## src/rtl/alu_in_queue_pkg.sv

```systemverilog
// Shared ALU command definitions: field widths and the packed command record
// carried from the issue stage into the ALU input queue.
package alu_in_queue_pkg;

  localparam int OP_W       = 4;
  localparam int MOVI_W     = 2;
  localparam int CMD_DATA_W = 8;

  typedef struct packed {
    logic [OP_W-1:0]       op;
    logic [MOVI_W-1:0]     movi;
    logic [CMD_DATA_W-1:0] reg_a;
    logic [CMD_DATA_W-1:0] reg_b;
    logic [CMD_DATA_W-1:0] mem;
    logic [CMD_DATA_W-1:0] imm;
  } alu_cmd_t;

endpackage

```

## src/rtl/alu_in_queue_mem.sv

```systemverilog
// Command storage for the ALU input queue: one synchronous write port and
// one asynchronous read port, so the head entry is visible without a read cycle.
module alu_in_queue_mem
  import alu_in_queue_pkg::*;
#(
  parameter int DEPTH = 4,
  localparam int AW   = $clog2(DEPTH)
) (
  input  logic          clk,
  input  logic          we_i,
  input  logic [AW-1:0] waddr_i,
  input  alu_cmd_t      wdata_i,
  input  logic [AW-1:0] raddr_i,
  output alu_cmd_t      rdata_o
);

  alu_cmd_t mem_q [DEPTH];

  // NOTE: storage is deliberately not reset; occupancy is tracked by the
  // pointers, so stale entries are never presented and a reset net would
  // only add fan-out to every bit of the array.
  always_ff @(posedge clk) begin
    if (we_i) begin
      mem_q[waddr_i] <= wdata_i;
    end
  end

  assign rdata_o = mem_q[raddr_i];

endmodule

```

## src/rtl/alu_in_queue.sv

```systemverilog
// ALU input queue: show-ahead FIFO of ALU commands with valid/ready upstream,
// act/ready downstream, synchronous flush and a wrapping issue counter.
module alu_in_queue
  import alu_in_queue_pkg::*;
#(
  parameter int DATA_WIDTH = CMD_DATA_W,
  parameter int DEPTH      = 4,
  localparam int PW        = $clog2(DEPTH),
  localparam int CW        = $clog2(DEPTH) + 1
) (
  input  logic                  CLK,
  input  logic                  RST,
  input  logic                  IN_VLD,
  output logic                  IN_RDY,
  input  logic [OP_W-1:0]       IN_OP,
  input  logic [MOVI_W-1:0]     IN_MOVI,
  input  logic [DATA_WIDTH-1:0] IN_REG_A,
  input  logic [DATA_WIDTH-1:0] IN_REG_B,
  input  logic [DATA_WIDTH-1:0] IN_MEM,
  input  logic [DATA_WIDTH-1:0] IN_IMM,
  output logic                  OUT_ACT,
  output logic [OP_W-1:0]       OUT_OP,
  output logic [MOVI_W-1:0]     OUT_MOVI,
  output logic [DATA_WIDTH-1:0] OUT_REG_A,
  output logic [DATA_WIDTH-1:0] OUT_REG_B,
  output logic [DATA_WIDTH-1:0] OUT_MEM,
  output logic [DATA_WIDTH-1:0] OUT_IMM,
  input  logic                  ALU_RDY,
  input  logic                  FLUSH,
  output logic [CW-1:0]         COUNT,
  output logic [15:0]           ISSUE_CNT
);

  localparam logic [CW-1:0] FULL_CNT = CW'(DEPTH);

  logic [PW-1:0] wr_ptr_q, wr_ptr_d;
  logic [PW-1:0] rd_ptr_q, rd_ptr_d;
  logic [CW-1:0] count_q, count_d;
  logic [15:0]   issue_cnt_q, issue_cnt_d;

  logic     in_rdy, out_act, push, pop;
  alu_cmd_t wr_cmd, rd_cmd;

  // Handshake flags depend on registered occupancy only, so IN_RDY stays low
  // for a whole cycle when full even if the ALU drains an entry that cycle.
  assign in_rdy  = (count_q != FULL_CNT);
  assign out_act = (count_q != '0);
  assign push    = IN_VLD && in_rdy && !FLUSH;
  assign pop     = out_act && ALU_RDY && !FLUSH;

  assign wr_cmd = '{op: IN_OP, movi: IN_MOVI, reg_a: IN_REG_A,
                    reg_b: IN_REG_B, mem: IN_MEM, imm: IN_IMM};

  alu_in_queue_mem #(
    .DEPTH (DEPTH)
  ) u_mem (
    .clk     (CLK),
    .we_i    (push),
    .waddr_i (wr_ptr_q),
    .wdata_i (wr_cmd),
    .raddr_i (rd_ptr_q),
    .rdata_o (rd_cmd)
  );

  // NOTE: every next-state value gets its hold default first, so no path
  // through the block can leave a signal unassigned and infer a latch.
  always_comb begin
    wr_ptr_d    = wr_ptr_q;
    rd_ptr_d    = rd_ptr_q;
    count_d     = count_q;
    issue_cnt_d = issue_cnt_q;
    if (FLUSH) begin
      wr_ptr_d = '0;
      rd_ptr_d = '0;
      count_d  = '0;
    end else begin
      if (push) begin
        wr_ptr_d = wr_ptr_q + PW'(1);
      end
      if (pop) begin
        rd_ptr_d    = rd_ptr_q + PW'(1);
        issue_cnt_d = issue_cnt_q + 16'd1;
      end
      case ({push, pop})
        2'b10:   count_d = count_q + CW'(1);
        2'b01:   count_d = count_q - CW'(1);
        default: count_d = count_q;
      endcase
    end
  end

  // NOTE: state registers use non-blocking assignments so every flop samples
  // the pre-edge values regardless of process ordering.
  always_ff @(posedge CLK or negedge RST) begin
    if (!RST) begin
      wr_ptr_q    <= '0;
      rd_ptr_q    <= '0;
      count_q     <= '0;
      issue_cnt_q <= '0;
    end else begin
      wr_ptr_q    <= wr_ptr_d;
      rd_ptr_q    <= rd_ptr_d;
      count_q     <= count_d;
      issue_cnt_q <= issue_cnt_d;
    end
  end

  // Fields are forced to zero when idle so the ALU never sees stale entries.
  always_comb begin
    OUT_OP    = '0;
    OUT_MOVI  = '0;
    OUT_REG_A = '0;
    OUT_REG_B = '0;
    OUT_MEM   = '0;
    OUT_IMM   = '0;
    if (out_act) begin
      OUT_OP    = rd_cmd.op;
      OUT_MOVI  = rd_cmd.movi;
      OUT_REG_A = rd_cmd.reg_a;
      OUT_REG_B = rd_cmd.reg_b;
      OUT_MEM   = rd_cmd.mem;
      OUT_IMM   = rd_cmd.imm;
    end
  end

  assign IN_RDY    = in_rdy;
  assign OUT_ACT   = out_act;
  assign COUNT     = count_q;
  assign ISSUE_CNT = issue_cnt_q;

endmodule

```

## config.mk

```make
export PLATFORM = asap7
export DESIGN_NAME = alu_in_queue
export DESIGN_NICKNAME = d
export VERILOG_FILES = /design/src/rtl/alu_in_queue_pkg.sv /design/src/rtl/alu_in_queue_mem.sv /design/src/rtl/alu_in_queue.sv
export SDC_FILE = /design/constraint.sdc
export NUM_CORES = 1
export LEC_CHECK = 0
export BUFFER_PORTS_ARGS = -buffer_cell BUFx3_ASAP7_75t_R
export CAP_MARGIN = 5
export CORE_ASPECT_RATIO = 0.5
export CORE_MARGIN = 2
export CORE_UTILIZATION = 50
export CORNER = WC
export DETAILED_ROUTE_END_ITERATION = 16
export HOLD_SLACK_MARGIN = 2.0
export PLACE_DENSITY = 0.8
export SYNTH_ARGS = -nofsm -noshare
export SYNTH_HDL_FRONTEND = slang
export SYNTH_SLANG_ARGS = --single-unit
```

## constraint.sdc

```tcl
# times in ps, capacitances in fF
create_clock -name CLK -period 630 [get_ports CLK]
set_input_delay 157.5 -clock CLK [delete_from_list [all_inputs] [get_ports CLK]]
set_output_delay 157.5 -clock CLK [all_outputs]
set_load 0.5 [all_outputs]
```

**Word-level counts from Yosys, hierarchy flattened**

Memory sizes are Yosys's and may differ from the RTL's.
Index checks and enable logic that the tools add are counted.

- Flip-flop bits (word level): 23
- Memory bits (writable): 152
- Bits of input ports: 43
- Word-level logic and storage cells: 38
- Memories kept: 1

- $add $sub $neg: 5
- Eq/ne operators: 3
- Mux-type cells: 14
- Bitwise logic cells: 1
- Reductions and logical operators: 10

Memory list:

| memory | depth | width | rd ports | clocked after Yosys merged registers in | write ports | RTL line | text |
|---|---|---|---|---|---|---|---|
| u_mem.mem_q | 4 | 38 | 1 | 0 | 1 | alu_in_queue_mem.sv:17 | `alu_cmd_t mem_q [DEPTH];` |

Operators by type and width:

| operator | count |
|---|---|
| 2-to-1 mux 8 bit | 4 |
| adder 16 x 1 -> 16 bit, second input constant | 1 |
| 2-to-1 mux 2 bit | 5 |
| case mux 3 bit (2 select lines) | 1 |
| nonzero test 3 bit | 2 |
| adder 2 x 1 -> 2 bit, second input constant | 2 |
| logical AND 1 bit | 4 |
| 2-to-1 mux 4 bit | 1 |
| nonzero test 2 bit | 2 |
| adder 3 x 1 -> 3 bit, second input constant | 1 |
| 2-to-1 mux 3 bit | 1 |
| inequality test 3 bit, second input constant | 1 |
| subtractor 3 x 1 -> 3 bit, second input constant | 1 |
| == test 2 x 1 -> 1 bit, second input constant | 1 |
| == test 2 bit, second input constant | 1 |
| 2-to-1 mux 1 bit | 2 |
| AND reduction 2 bit | 1 |
| logical NOT 1 bit | 1 |
| inverter 1 bit | 1 |

**Logic depth before layout (Yosys ltp)**

Gate-level depths: netlist of run 1.

- Depth after elaboration: 6
- Gate-level depth with buffers: 8
- Mapped depth without buffers: 4

**Cells and area by module**

From an unflattened synthesis of run 1, not the netlist that was laid out.

- Cells, all modules: 1013
- Area total of the unflattened synthesis: 126.350 um^2

By module, submodules not included:

| module | instances | cells each | area an instance (um^2) | sequential area each (um^2) |
|---|---|---|---|---|
| alu_in_queue_mem | 1 | 847 | 104.422 | 44.323 |
| alu_in_queue | 1 | 166 | 21.928 | 8.719 |

**Least setup slack after synthesis of run 1**

Ideal clock, no wire load.

- Path type: input to register
- From: input port FLUSH
- To: memory u_mem.mem_q[3][27] in the netlist's numbering
- Setup time: 28.7 ps
- Arrival: 441.9 ps
- Setup slack: 159.4 ps
- Stages on the path: 8
- Buffers on the path: 4
- Path through: BUFx3 -> INVx3 -> OA211x2 -> BUFx4f -> NAND3x1 -> BUFx3 -> BUFx6f -> AO21x1

- Cells in the longest elaborated chain, start to end: 4

Ends and longest elaborated chain:

| item | RTL line | text |
|---|---|---|
| start, declared | alu_in_queue.sv:29 | `input logic FLUSH,` |
| logical NOT 1 bit | alu_in_queue.sv:48 | `assign push = IN_VLD && in_rdy && !FLUSH;` |
| logical AND 1 bit | alu_in_queue.sv:48 |  |
| 2-to-1 mux 1 bit | alu_in_queue_mem.sv:23 | `if (we_i) begin` |
| 2-to-1 mux 1 bit (implied by the code) | alu_in_queue_mem.sv:24 | `mem_q[waddr_i] <= wdata_i;` |
| end, declared | alu_in_queue_mem.sv:17 |  |

Every way passes these cells.

**Worst setup path after layout of run 1**

- From: register rd_ptr_q[0]
- To: output port OUT_REG_B[6]

- Cells in the longest elaborated chain, start to end: 2

Ends and longest elaborated chain:

| item | RTL line | text |
|---|---|---|
| start, declared | alu_in_queue.sv:37 | `logic [PW-1:0] rd_ptr_q, rd_ptr_d;` |
| start signal, assigned | alu_in_queue.sv:102 | `rd_ptr_q <= rd_ptr_d;` |
| memory read (4 x 38 bit) | -- |  |
| 2-to-1 mux 8 bit | alu_in_queue.sv:116 | `if (out_act) begin` |
| end, declared | alu_in_queue.sv:25 | `output logic [DATA_WIDTH-1:0] OUT_REG_B,` |

Every way passes these cells.

==> results of run 1 <==
[where the power goes]
group,leakage [nW],internal (mW),switching [mW]
Clock,171,0.201,0.110
Combinational,1050,0.126,0.101
Sequential,493,0.365,0.0397
Total,1720,0.692,0.251
[cell type report]
type / count / area (um2)
inverters: 142 / 6.34
tie cells: 23 / 1.01
fillers: 1158 / 100
clock inverters: 6 / 0.802
multi-input cells: 567 / 57.4
flip-flops and latches: 175 / 53.0
clock buffers: 26 / 7.44
well taps: 80 / 2.33
repair buffers: 126 / 11.0
[kinds of logic after synthesis]
group                     Yosys count  synth area share [%]
other                               1                0.0352
AOI/OAI and AO/OA                 317                  26.2
xor gates and xnor gates           17                  2.31
DFF                               175                  42.7
buffers and inverters             235                  11.0
and+or+nand+nor                   233                  17.7
[worst max-delay path by stage]
stage,start,to,slack [ps],cells after the start
after floorplan,FLUSH,u_mem.mem_q[3][27],159,8
after global placement,COUNT[1],OUT_REG_B[4],100,4
after detailed placement,COUNT[1],OUT_REG_B[5],89,4
after CTS,rd_ptr_q[0],OUT_MEM[7],3,6
after global routing,rd_ptr_q[0],OUT_REG_B[6],-2,6
final,rd_ptr_q[0],OUT_REG_B[6],7,6
[cell usage after synthesis (all sizes together)]
library cell | instances | area share, %
OR5 | 5 | 0.52
NOR2 | 2 | 0.14
AND4 | 76 | 6.2
TIEHI | 1 | 0.035
OR3 | 51 | 3.6
DFFASRHQN | 23 | 7.0
AND2 | 7 | 0.49
XOR2 | 1 | 0.13
OAI21 | 6 | 0.56
AND3 | 6 | 0.43
DFFHQN | 152 | 36
INV | 142 | 5.0
OA21 | 78 | 6.4
OR4 | 4 | 0.36
AOI21 | 38 | 3.6
AOI211 | 1 | 0.14
XNOR2 | 16 | 2.2
NAND3 | 2 | 0.26
OA211 | 77 | 7.2
AO21 | 116 | 8.2
AO32 | 1 | 0.094
NAND2 | 78 | 5.5
OR2 | 2 | 0.14
BUF | 93 | 6.0
[repair_timing]
| action | 4_1_cts | 5_1_grt |
|---|---|---|
| setup buffers | 0 | 0 |
| hold buffers | 0 | 0 |
| resized for setup | 3 | 7 |
| endpoints found under the setup margin | 39 | 35 |
[through the flow]
| step | power [mW] | setup slack (ps) |
|---|---|---|
| after global routing | 0.970 | -2.04 |
| final | 0.945 | 7.33 |
| after CTS | 0.946 | 3.25 |
| after floorplan | 0.592 | 159 |
| after global placement | 0.635 | 99.6 |
| after detailed placement | 0.639 | 88.7 |
[flip-flops by register name, indices dropped and copies added, names as in the netlist]
register	cells
ISSUE_CNT	16
COUNT	3
rd_ptr_q	2
u_mem.mem_q	152
wr_ptr_q	2
[metal layers]
metal	up-vias	wire, um	track usage (%)
M6	0	0	0
M1	3448	-	-
M5	0	139	3.08
M2	4993	1000	18.7
M7	-	0	0
M3	648	1350	16.8
M4	108	296	2.06
[worst register-to-register path, delay by kind of cell (launching register included)]
kind,cells,stage delay [ps]
simple gates,2,78
buf+inv,2,167
flops,1,92
compound gates,2,125
==> results by group, run 1 <==
Run status
  – Status: finished, final reports clean

Placement
  – Placed cell count: 1113
  – Dpl cell area: 131 um2
  – Routability cong.: 0.558
  – I/O Buffers: 101
  – Post-DP HPWL: 1.76 mm

Global routing
  – Total congestion overflow: 0
  – Pin count of the biggest net entering global routing: 57
  – First-pass GRT wire length: 4.37 mm
  – Vias in the first global route: 8613
  – Tot GR Track Use: 8.35%

Logic synthesis
  – Synthesis warning total: 1
  – Yosys reg bits: 175
  – Syn Area/Cell: 0.127 um2
  – Cell variety after synth: 33
  – Post-Syn Instances: 978
  – Mapped cell area: 124 um2
  – Seq/Total Area, Yosys: 42.7%

Clock network
  – CTS tree: built
  – Clk slew on worst S/H paths: 20 ps
  – CTS Buffer Depth: 2
  – CTS buffer count: 17
  – Clk sink count: 175
  – Htree depth: 4
  – CTS root buf: BUFx8
  – Skew-Pair Late Insertion Delay: 113 ps

Timing
  – Final setup vio count: 0
  – Worst Clk Skew: 8.57 ps
  – RSZ-0062 raised after global routing: yes
  – Hold Violations, Final: 0
  – Total negative slack: 0 ps
  – Count of pins over their slew limit: 0
  – Max-slew headroom: 20.2%
  – Hold Slack: 50.4 ps
  – Fin crit period: 623 ps
  – Period Utilization, post-route: 98.8%
  – Actual slew at the worst max-slew pin: 255 ps
  – Maximum clock rate: 1.61 GHz

Floorplanning
  – Core ar.: 240 um2
  – Die area: 398 um2
  – Die Ht: 15.1 um
  – Die width: 26.3 um
  – Initial Utilization: 51.8%
  – IO Count: 102
  – Row count: 40

Min path
  – HP Class: primary input to asynchronous set/reset pin

Setup path
  – Crit-path slowest cell: DFFASRHQNx1
  – CP bufs+invs: 3
  – Crit path arrival time: 465 ps
  – Critical Path Sink Type: output port
  – Data required, critical path: 473 ps
  – CP Launch Type: flip-flop
  – Worst Path Max Fanout: 41
  – Flop-to-flop setup slack: 131 ps
  – Crit-path leading delay family: buffers and inverters
  – Crit-path cells: BUFx2 -> BUFx8 -> NAND2x1 -> OA211x2 -> OA21x2 -> BUFx3
  – Worst path max stage delay: 92 ps
  – RR Endpoint: wr_ptr_q[1]
  – Worst Path Class, Setup: flip-flop to output port
  – Reg2reg path depth: 6
  – Reg2reg start: COUNT[0]

Detailed routing
  – WL/cell: 2.44 um
  – Vias post-DR: 9197
  – Pre-antenna DRT Iters: 4
  – Vias per inst: 8.03
  – Total wire length: 2.79 mm
  – DRC: 0
  – ANT nets after route: 0
  – Initial DRC Count: 239

Cells and area
  – Most frequent cells in the layout: DFFHQNx1, INVx1, AO21x1, BUFx3
  – Diode count: 0
  – Area growth syn-to-layout: 12.2%
  – Fin area: 139 um2
  – Share of post-route cells with drive strength above 1: 32.5%
  – Finished Layout Cells: 1145
  – Final core occ: 58.1%
  – Layout Nets: 1095
  – Commonest non-fill, non-tap cell in the layout: DFFHQNx1

Pwr
  – Pwr Density: 6780 mW/mm2
  – Peak VDD IR: 0.00270 V
  – Lkg Pwr: 1720 nW

Run
  – Max-cap violations: 0
(Power assumes the default switching activity.)
==> run 2: changes to the inputs <==
==> constraint.sdc (replaced) <==
# times in ps, capacitances in fF
create_clock -name CLK -period 640 [get_ports CLK]
set_input_delay 160 -clock CLK [delete_from_list [all_inputs] [get_ports CLK]]
set_output_delay 160 -clock CLK [all_outputs]
set_load 0.5 [all_outputs]
==> run 2 against run 1 <==
Effect of this change:
- clock skew up 0.72 ps
- sequential share of layout area up 0.064 points
- total power down 2.0%
- count of clock-buffer cells in the layout up 1
- via count up 0.13%
- sequential cell count unchanged
- final cell count down 0.26%
- routed wire length up 0.54%
- worst setup slack better by 4.9 ps
- clock power down 4%
- cell area down 0.17%
- largest cell class unchanged
- largest power group unchanged
- highest routed layer unchanged
==> results by group, run 2 (synthesis results as in run 1) <==
Timing
  – Fin crit period: 628 ps
  – RSZ-0062 raised after global routing: no (was yes)
  – Worst Clk Skew: 9.29 ps (was 8.57 ps)
  – Final setup vio count: 0 (unchanged)
  – Count of pins over their slew limit: 0 (unchanged)
  – Max-slew headroom: 21.5% (was 20.2%)
  – Maximum clock rate: 1.59 GHz
  – Hold Violations, Final: 0 (unchanged)
  – Actual slew at the worst max-slew pin: 251 ps (was 255 ps)
  – Final Worst Setup Slack: 12.3 ps (was 7.33 ps)
  – Period Utilization, post-route: 98.1%
  – Hold Slack: 53.9 ps (was 50.4 ps)
  – Total negative slack: 0 ps (unchanged)

Floorplanning
  – Core ar.: 240 um2 (unchanged)
  – Die width: 26.3 um (unchanged)
  – Die area: 398 um2 (unchanged)
  – IO Count: 102 (unchanged)
  – Row count: 40 (unchanged)
  – Die Ht: 15.1 um (unchanged)
  – Initial Utilization: 51.8% (unchanged)

Pwr
  – Net switching fraction of the power: 26.4% (was 26.6%)
  – Switch Pwr: 0.244 mW (was 0.251 mW)
  – Lkg Pwr: 1720 nW (about the same)
  – Peak VDD IR: 0.00305 V (was 0.00270 V)
  – Clock share of power: 32.5% (was 33.0%)
  – Pwr Density: 6650 mW/mm2 (was 6780 mW/mm2)
  – Combinational share of power: 24.4% (was 24.1%)
  – P_int: 0.679 mW (was 0.692 mW)
  – Sequential share of power: 43.1% (was 42.9%)

Setup path
  – Data required, critical path: 480 ps (was 473 ps)
  – Worst Path Class, Setup: flip-flop to output port (unchanged)
  – CP Launch Type: flip-flop (unchanged)
  – Worst Path Max Fanout: 49 (was 41)
  – Critical Path Sink Type: output port (unchanged)
  – Setup crit start: rd_ptr_q[0] (unchanged)
  – Reg2reg start: COUNT[1] (was COUNT[0])
  – Crit path arrival time: 468 ps (was 465 ps)
  – Flop-to-flop setup slack: 92 ps (was 131 ps)

Global routing
  – Pin count of the biggest net entering global routing: 76 (was 57)
  – Vias in the first global route: 8506 (was 8613)
  – Total congestion overflow: 0 (unchanged)
  – Tot GR Track Use: 8.37% (was 8.35%)
  – First-pass GRT wire length: 4.35 mm (was 4.37 mm)

Detailed routing
  – ANT nets after route: 0 (unchanged)
  – Initial DRC Count: 212 (was 239)
  – WL/cell: 2.46 um (was 2.44 um)
  – Total wire length: 2.81 mm (was 2.79 mm)
  – Vias post-DR: 9209 (was 9197)
  – Pre-antenna DRT Iters: 4 (unchanged)
  – DRC: 0 (unchanged)
  – Vias per inst: 8.06 (was 8.03)

Cells and area
  – Commonest non-fill, non-tap cell in the layout: DFFHQNx1 (unchanged)
  – Area growth syn-to-layout: 12.0% (was 12.2%)
  – Layout Nets: 1093 (was 1095)
  – Largest register by flop count: u_mem.mem_q (unchanged)
  – Most frequent cells in the layout: DFFHQNx1, INVx1, AO21x1, BUFx3 (unchanged)
  – Diode count: 0 (unchanged)
  – Max FFs per register: 152 (unchanged)
  – Share of post-route cells with drive strength above 1: 32.3% (was 32.5%)
  – # fillers: 1180 (was 1158)

Run status
  – Status: finished, final reports clean (unchanged)

Clock network
  – Skew-Pair Late Insertion Delay: 113 ps (about the same)
  – CTS Buffer Depth: 2 (unchanged)
  – Clk sink count: 175 (unchanged)
  – Clk slew on worst S/H paths: 19 ps (was 20 ps)
  – CTS root buf: BUFx8 (unchanged)
  – Htree depth: 4 (unchanged)
  – CTS buffer count: 17 (unchanged)
  – CTS tree: built (unchanged)

Placement
  – Post-DP HPWL: 1.73 mm (was 1.76 mm)
  – Place WS: 93.3 ps (was 88.7 ps)
  – I/O Buffers: 101 (unchanged)
  – Routability cong.: 0.559 (was 0.558)

Min path
  – HP Class: primary input to asynchronous set/reset pin (unchanged)

Run
  – Max-cap violations: 0 (unchanged)
## run 2: cell count changes in the layout (fill, tap and decap cells not counted), sizes merged
| cell | previous run | this run |
|---|---|---|
| CKINVDC | 1 | 0 |
| BUF | 152 | 151 |
| INV | 147 | 146 |
## run 2: worst max-delay path, stage by stage, from the launching register on
cell and delay (ps):
DFFASRHQNx1 112, BUFx6f 78, NAND2x1 27, OA211x2 57, OA21x2 39, BUFx3 27
## run 2: path summary, 6_finish.rpt
path                                      end  depth (start not counted)
max in group asynchronous         wr_ptr_q[0]                          1
min in group CLK                     COUNT[1]                          2
max reg2reg                u_mem.mem_q[1][29]                          6
min reg2reg                 u_mem.mem_q[3][6]                          2
max                                OUT_MEM[1]                          5
min                             ISSUE_CNT[10]                          1
## run 2: power by group through the flow
stage | Clock [mW] | Sequential [mW] | Combinational (mW)
2_1_floorplan | 0 | 0.400 | 0.182
3_3_place_gp | 0 | 0.405 | 0.219
3_5_place_dp | 0 | 0.407 | 0.222
4_1_cts | 0.301 | 0.399 | 0.225
5_1_grt | 0.309 | 0.403 | 0.238
6_report | 0.301 | 0.399 | 0.225
## run 2: area by class of cell
cell class / instances / area [um2] / area share [%]
multi-input combinational: 567 / 57.4 / 41.3
sequential: 175 / 53.0 / 38.1
timing repair buffer: 124 / 11.2 / 8.07
clock buffer: 27 / 7.42 / 5.33
inverter: 142 / 6.34 / 4.56
tap: 80 / 2.33 / 1.68
tie: 23 / 1.01 / 0.723
clock inverter: 4 / 0.365 / 0.262
## run 2: repair_timing
action	CTS	global route
endpoints found under the setup margin	38	38
resized for setup	3	7
setup buffers	1	3
hold buffers	0	0
pin swaps	0	0
## run 2: routing by layer
| metal | track usage [%] | up-vias | wire, um |
|---|---|---|---|
| M7 | 0 | - | 0 |
| M6 | 0 | 0 | 0 |
| M5 | 2.49 | 0 | 102 |
| M4 | 2.85 | 109 | 365 |
| M3 | 17.1 | 731 | 1390 |
| M2 | 18.3 | 4921 | 949 |
| M1 | - | 3448 | - |
## run 2: stage by stage
stage	area, um2	utilization, %	instances	total power [mW]
after floorplan	125	-	1000	0.582
after detailed placement	131	54.6	1107	0.629
final	139	58.0	1142	0.926
after global routing	139	58.0	1142	0.950
after global placement	131	54.6	1107	0.624
after CTS	139	57.9	1139	0.926
==> run 3: changes to the inputs <==
--- a/config.mk
+++ b/config.mk
@@ -5,6 +5,7 @@
 export SDC_FILE = /design/constraint.sdc
 export NUM_CORES = 1
 export LEC_CHECK = 0
+export ABC_AREA = 1
 export BUFFER_PORTS_ARGS = -buffer_cell BUFx3_ASAP7_75t_R
 export CAP_MARGIN = 5
 export CORE_ASPECT_RATIO = 0.5
@@ -13,7 +14,7 @@
 export CORNER = WC
 export DETAILED_ROUTE_END_ITERATION = 16
 export HOLD_SLACK_MARGIN = 2.0
-export PLACE_DENSITY = 0.8
+export PLACE_DENSITY = 0.81
 export SYNTH_ARGS = -nofsm -noshare
 export SYNTH_HDL_FRONTEND = slang
 export SYNTH_SLANG_ARGS = --single-unit
==> run 3 against run 2 <==
Effect of this change:
- routed wire length shrank 22%
- combinational power grew 65%
- sequential cell count is the same
- core utilization grew 0.37 points
- synthesized cell count shrank 13%
- worst setup slack gained 4.5 ps
==> results by group, run 3 <==
Cells and area
  – Most frequent cells in the layout: AO21x1, NOR2x1, DFFHQNx1, BUFx3, AOI21x1 (was DFFHQNx1, INVx1, AO21x1, BUFx3)
  – Largest register by flop count: u_mem.mem_q (unchanged)
  – Share of post-route cells with drive strength above 1: 22.8% (was 32.3%)
  – Max FFs per register: 152 (unchanged)
  – Commonest non-fill, non-tap cell in the layout: AO21x1 (was DFFHQNx1)
  – Layout Nets: 1000 (was 1093)
  – Area growth syn-to-layout: 13.9% (was 12.0%)
  – Diode count: 0 (unchanged)

Pwr
  – Combinational share of power: 33.4% (was 24.4%)
  – Sequential share of power: 40.7% (was 43.1%)
  – Clock share of power: 25.9% (was 32.5%)
  – P_int: 0.791 mW (was 0.679 mW)
  – Peak VDD IR: 0.00341 V (was 0.00305 V)
  – Lkg Pwr: 1580 nW (was 1720 nW)
  – Net switching fraction of the power: 28.7% (was 26.4%)
  – Pwr Density: 8440 mW/mm2 (was 6650 mW/mm2)
  – Total power draw: 1.11 mW (was 0.926 mW)
  – Switch Pwr: 0.319 mW (was 0.244 mW)

Logic synthesis
  – Area contributors post-synth: DFFHQNx1, AO21x1, NOR2x1 (was DFFHQNx1, AO21x1, OA211x2)
  – Largest family of logic cells by synthesized area: compound AO/OA/AOI/OAI gates (unchanged)
  – Adder-Cell Fraction of Synth Area: 0% (unchanged)
  – Mapped cell area: 115 um2 (was 124 um2)
  – Most numerous cell in the Yosys netlist: AO21x1 (was DFFHQNx1)
  – Yosys reg bits: 175 (unchanged)
  – Synth top area share: 38.4% (was 35.7%)
  – Syn Area/Cell: 0.135 um2 (was 0.127 um2)
  – Cell variety after synth: 28 (was 33)
  – Asr flop ratio synth: 13.1% (unchanged)
  – Post-synth top cells: AO21x1, NOR2x1, DFFHQNx1 (was DFFHQNx1, INVx1, AO21x1)
  – Seq/Total Area, Yosys: 45.9% (was 42.7%)
  – Primary FF master, synth: DFFHQNx1 (unchanged)
  – Post-Syn Instances: 855 (was 978)
  – Xor/xnor share of the synthesized area: 1.39% (was 2.31%)
  – Largest area contributor in the netlist: DFFHQNx1 (unchanged)
  – Synthesis warning total: 1 (unchanged)
  – Complex-gate fraction of the synthesized area: 29.0% (was 26.2%)
  – Post-synthesis simple-gate area fraction: 17.4% (was 17.7%)

Detailed routing
  – Initial DRC Count: 137 (was 212)
  – Vias post-DR: 7673 (was 9209)
  – WL/cell: 2.09 um (was 2.46 um)
  – DRC: 0 (unchanged)
  – ANT nets after route: 0 (unchanged)
  – Pre-antenna DRT Iters: 4 (unchanged)
  – Total wire length: 2.19 mm (was 2.81 mm)
  – Vias per inst: 7.33 (was 8.06)

Timing
  – Max-slew headroom: 37.7% (was 21.5%)
  – Total negative slack: 0 ps (unchanged)
  – Actual slew at the worst max-slew pin: 199 ps (was 251 ps)
  – Hold Violations, Final: 0 (unchanged)
  – Fin crit period: 623 ps (was 628 ps)
  – RSZ-0062 raised after global routing: no (unchanged)
  – Maximum clock rate: 1.60 GHz (was 1.59 GHz)
  – Final setup vio count: 0 (unchanged)
  – Period Utilization, post-route: 97.4% (was 98.1%)
  – Worst Clk Skew: 8.26 ps (was 9.29 ps)
  – Final Worst Setup Slack: 16.8 ps (was 12.3 ps)
  – Count of pins over their slew limit: 0 (unchanged)

Clock network
  – CTS tree: built (unchanged)
  – CTS root buf: BUFx8 (unchanged)
  – Post-CTS Hold Buffers: 0 (unchanged)
  – Clk slew on worst S/H paths: 19 ps (about the same)
  – Clk sink count: 175 (unchanged)
  – Htree depth: 4 (unchanged)
  – CTS buffer count: 17 (unchanged)
  – Skew-Pair Late Insertion Delay: 111 ps (was 113 ps)
  – CTS Buffer Depth: 2 (unchanged)

Placement
  – Routability cong.: 0.570 (was 0.559)
  – I/O Buffers: 101 (unchanged)
  – Place WS: 115 ps (was 93.3 ps)
  – Post-DP HPWL: 1.46 mm (was 1.73 mm)

Floorplanning
  – Initial Utilization: 51.3% (was 51.8%)
  – Row count: 39 (was 40)
  – Die Ht: 14.7 um (was 15.1 um)
  – Die area: 376 um2 (was 398 um2)
  – Die width: 25.5 um (was 26.3 um)
  – Core ar.: 225 um2 (was 240 um2)
  – IO Count: 102 (unchanged)

Global routing
  – Tot GR Track Use: 7.03% (was 8.37%)
  – M3 Track Usage GR: 14.4% (was 17.1%)
  – Pin count of the biggest net entering global routing: 78 (was 76)
  – M2 usage: 15.5% (was 18.3%)
  – M4 GRT Util: 2.36% (was 2.85%)
  – Vias in the first global route: 7275 (was 8506)
  – Layer with the highest usage: M2 (unchanged)
  – Total congestion overflow: 0 (unchanged)
  – First-pass GRT wire length: 3.48 mm (was 4.35 mm)

Setup path
  – Critical Path Sink Type: output port (unchanged)
  – Data required, critical path: 480 ps (about the same)
  – Crit path arrival time: 463 ps (was 468 ps)
  – Worst Path Max Fanout: 76 (was 49)
  – Worst Path Class, Setup: flip-flop to output port (unchanged)
  – CP Launch Type: flip-flop (unchanged)

Min path
  – HP Class: primary input to asynchronous set/reset pin (unchanged)

Run status
  – Status: finished, final reports clean (unchanged)

Run
  – Max-cap violations: 0 (unchanged)
==> run 3: cell count changes after synthesis, moves of 9 or more <==
cell,delta
AND4x1,-76
NAND2x1,-57
BUFx2,-41
XOR2x2,+9
XNOR2x1,-10
AO21x2,+26
OA21x2,-73
INVx1,-112
OA211x2,-77
NOR2x1,+165
AO21x1,+167
OR3x1,-49
==> run 3: path summary, 6_finish.rpt <==
kind | startpoint | to | slack, ps | depth (start not counted)
max in group asynchronous | RST | rd_ptr_q[0] | 541 | 1
min in group CLK | FLUSH | wr_ptr_q[1] | 76 | 2
min | RST | ISSUE_CNT[7] | 56 | 1
max | rd_ptr_q[0] | OUT_MEM[5] | 17 | 5
max reg2reg | COUNT[0] | u_mem.mem_q[1][17] | 124 | 8
min reg2reg | wr_ptr_q[0] | wr_ptr_q[0] | 101 | 1
==> run 3: repair_timing <==
item,4_1_cts,5_1_grt
setup buffers,2,3
resized for setup,2,3
endpoints found under the setup margin,24,38
gates cloned,0,1
pin swaps,0,0
==> run 3: final cells by class <==
type / instances / area, um2
Fill cell: 1123 / 93.6
Multi-Input combinational cell: 587 / 55.2
Sequential cell: 175 / 53.0
Timing Repair Buffer: 121 / 11.0
Clock buffer: 30 / 7.39
Tap cell: 78 / 2.27
Inverter: 31 / 1.49
Tie cell: 23 / 1.01
Clock inverter: 1 / 0.0729
Timing Repair inverter: 1 / 0.0583
==> run 3: cells by family after synthesis <==
family                 count (synthesis)
AO/OA/AOI/OAI                        361
AND/OR/NAND/NOR                      216
flip-flops                           175
buffers and inverters                 92
XOR/XNOR                              10
other                                  1
==> run 3: stage by stage <==
| step | std cells | util [%] | hold WS, ps | area [um2] |
|---|---|---|---|---|
| after floorplan | 877 | - | 96.2 | 116 |
| final | 1047 | 58.4 | 56.3 | 132 |
| after CTS | 1043 | 58.3 | 54.5 | 131 |
| after global placement | 1010 | 54.9 | 101 | 124 |
| after detailed placement | 1010 | 54.9 | 101 | 124 |
| after global routing | 1047 | 58.4 | 54.3 | 132 |
==> run 3: worst max-delay path, cell delays in order (launching register included) <==
cell,delay [ps]
DFFASRHQNx1,116
BUFx6f,83
AO21x1,53
AO21x1,36
AOI21x1,19
BUFx3,33
==> run 3: layer usage <==
metal	vias up	wire length [um]
M1	3034	-
M3	394	1070
M2	4156	855
M7	-	0
M6	0	0
M5	0	84
M4	89	178
==> run 3: power by group through the flow <==
stage                     clock, mW  sequential, mW  combinational (mW)
after floorplan                   0           0.453               0.284
after global placement            0           0.458               0.366
after detailed placement          0           0.459               0.371
after CTS                     0.290           0.452               0.375
after global routing          0.297           0.457               0.394
final                         0.288           0.452               0.371
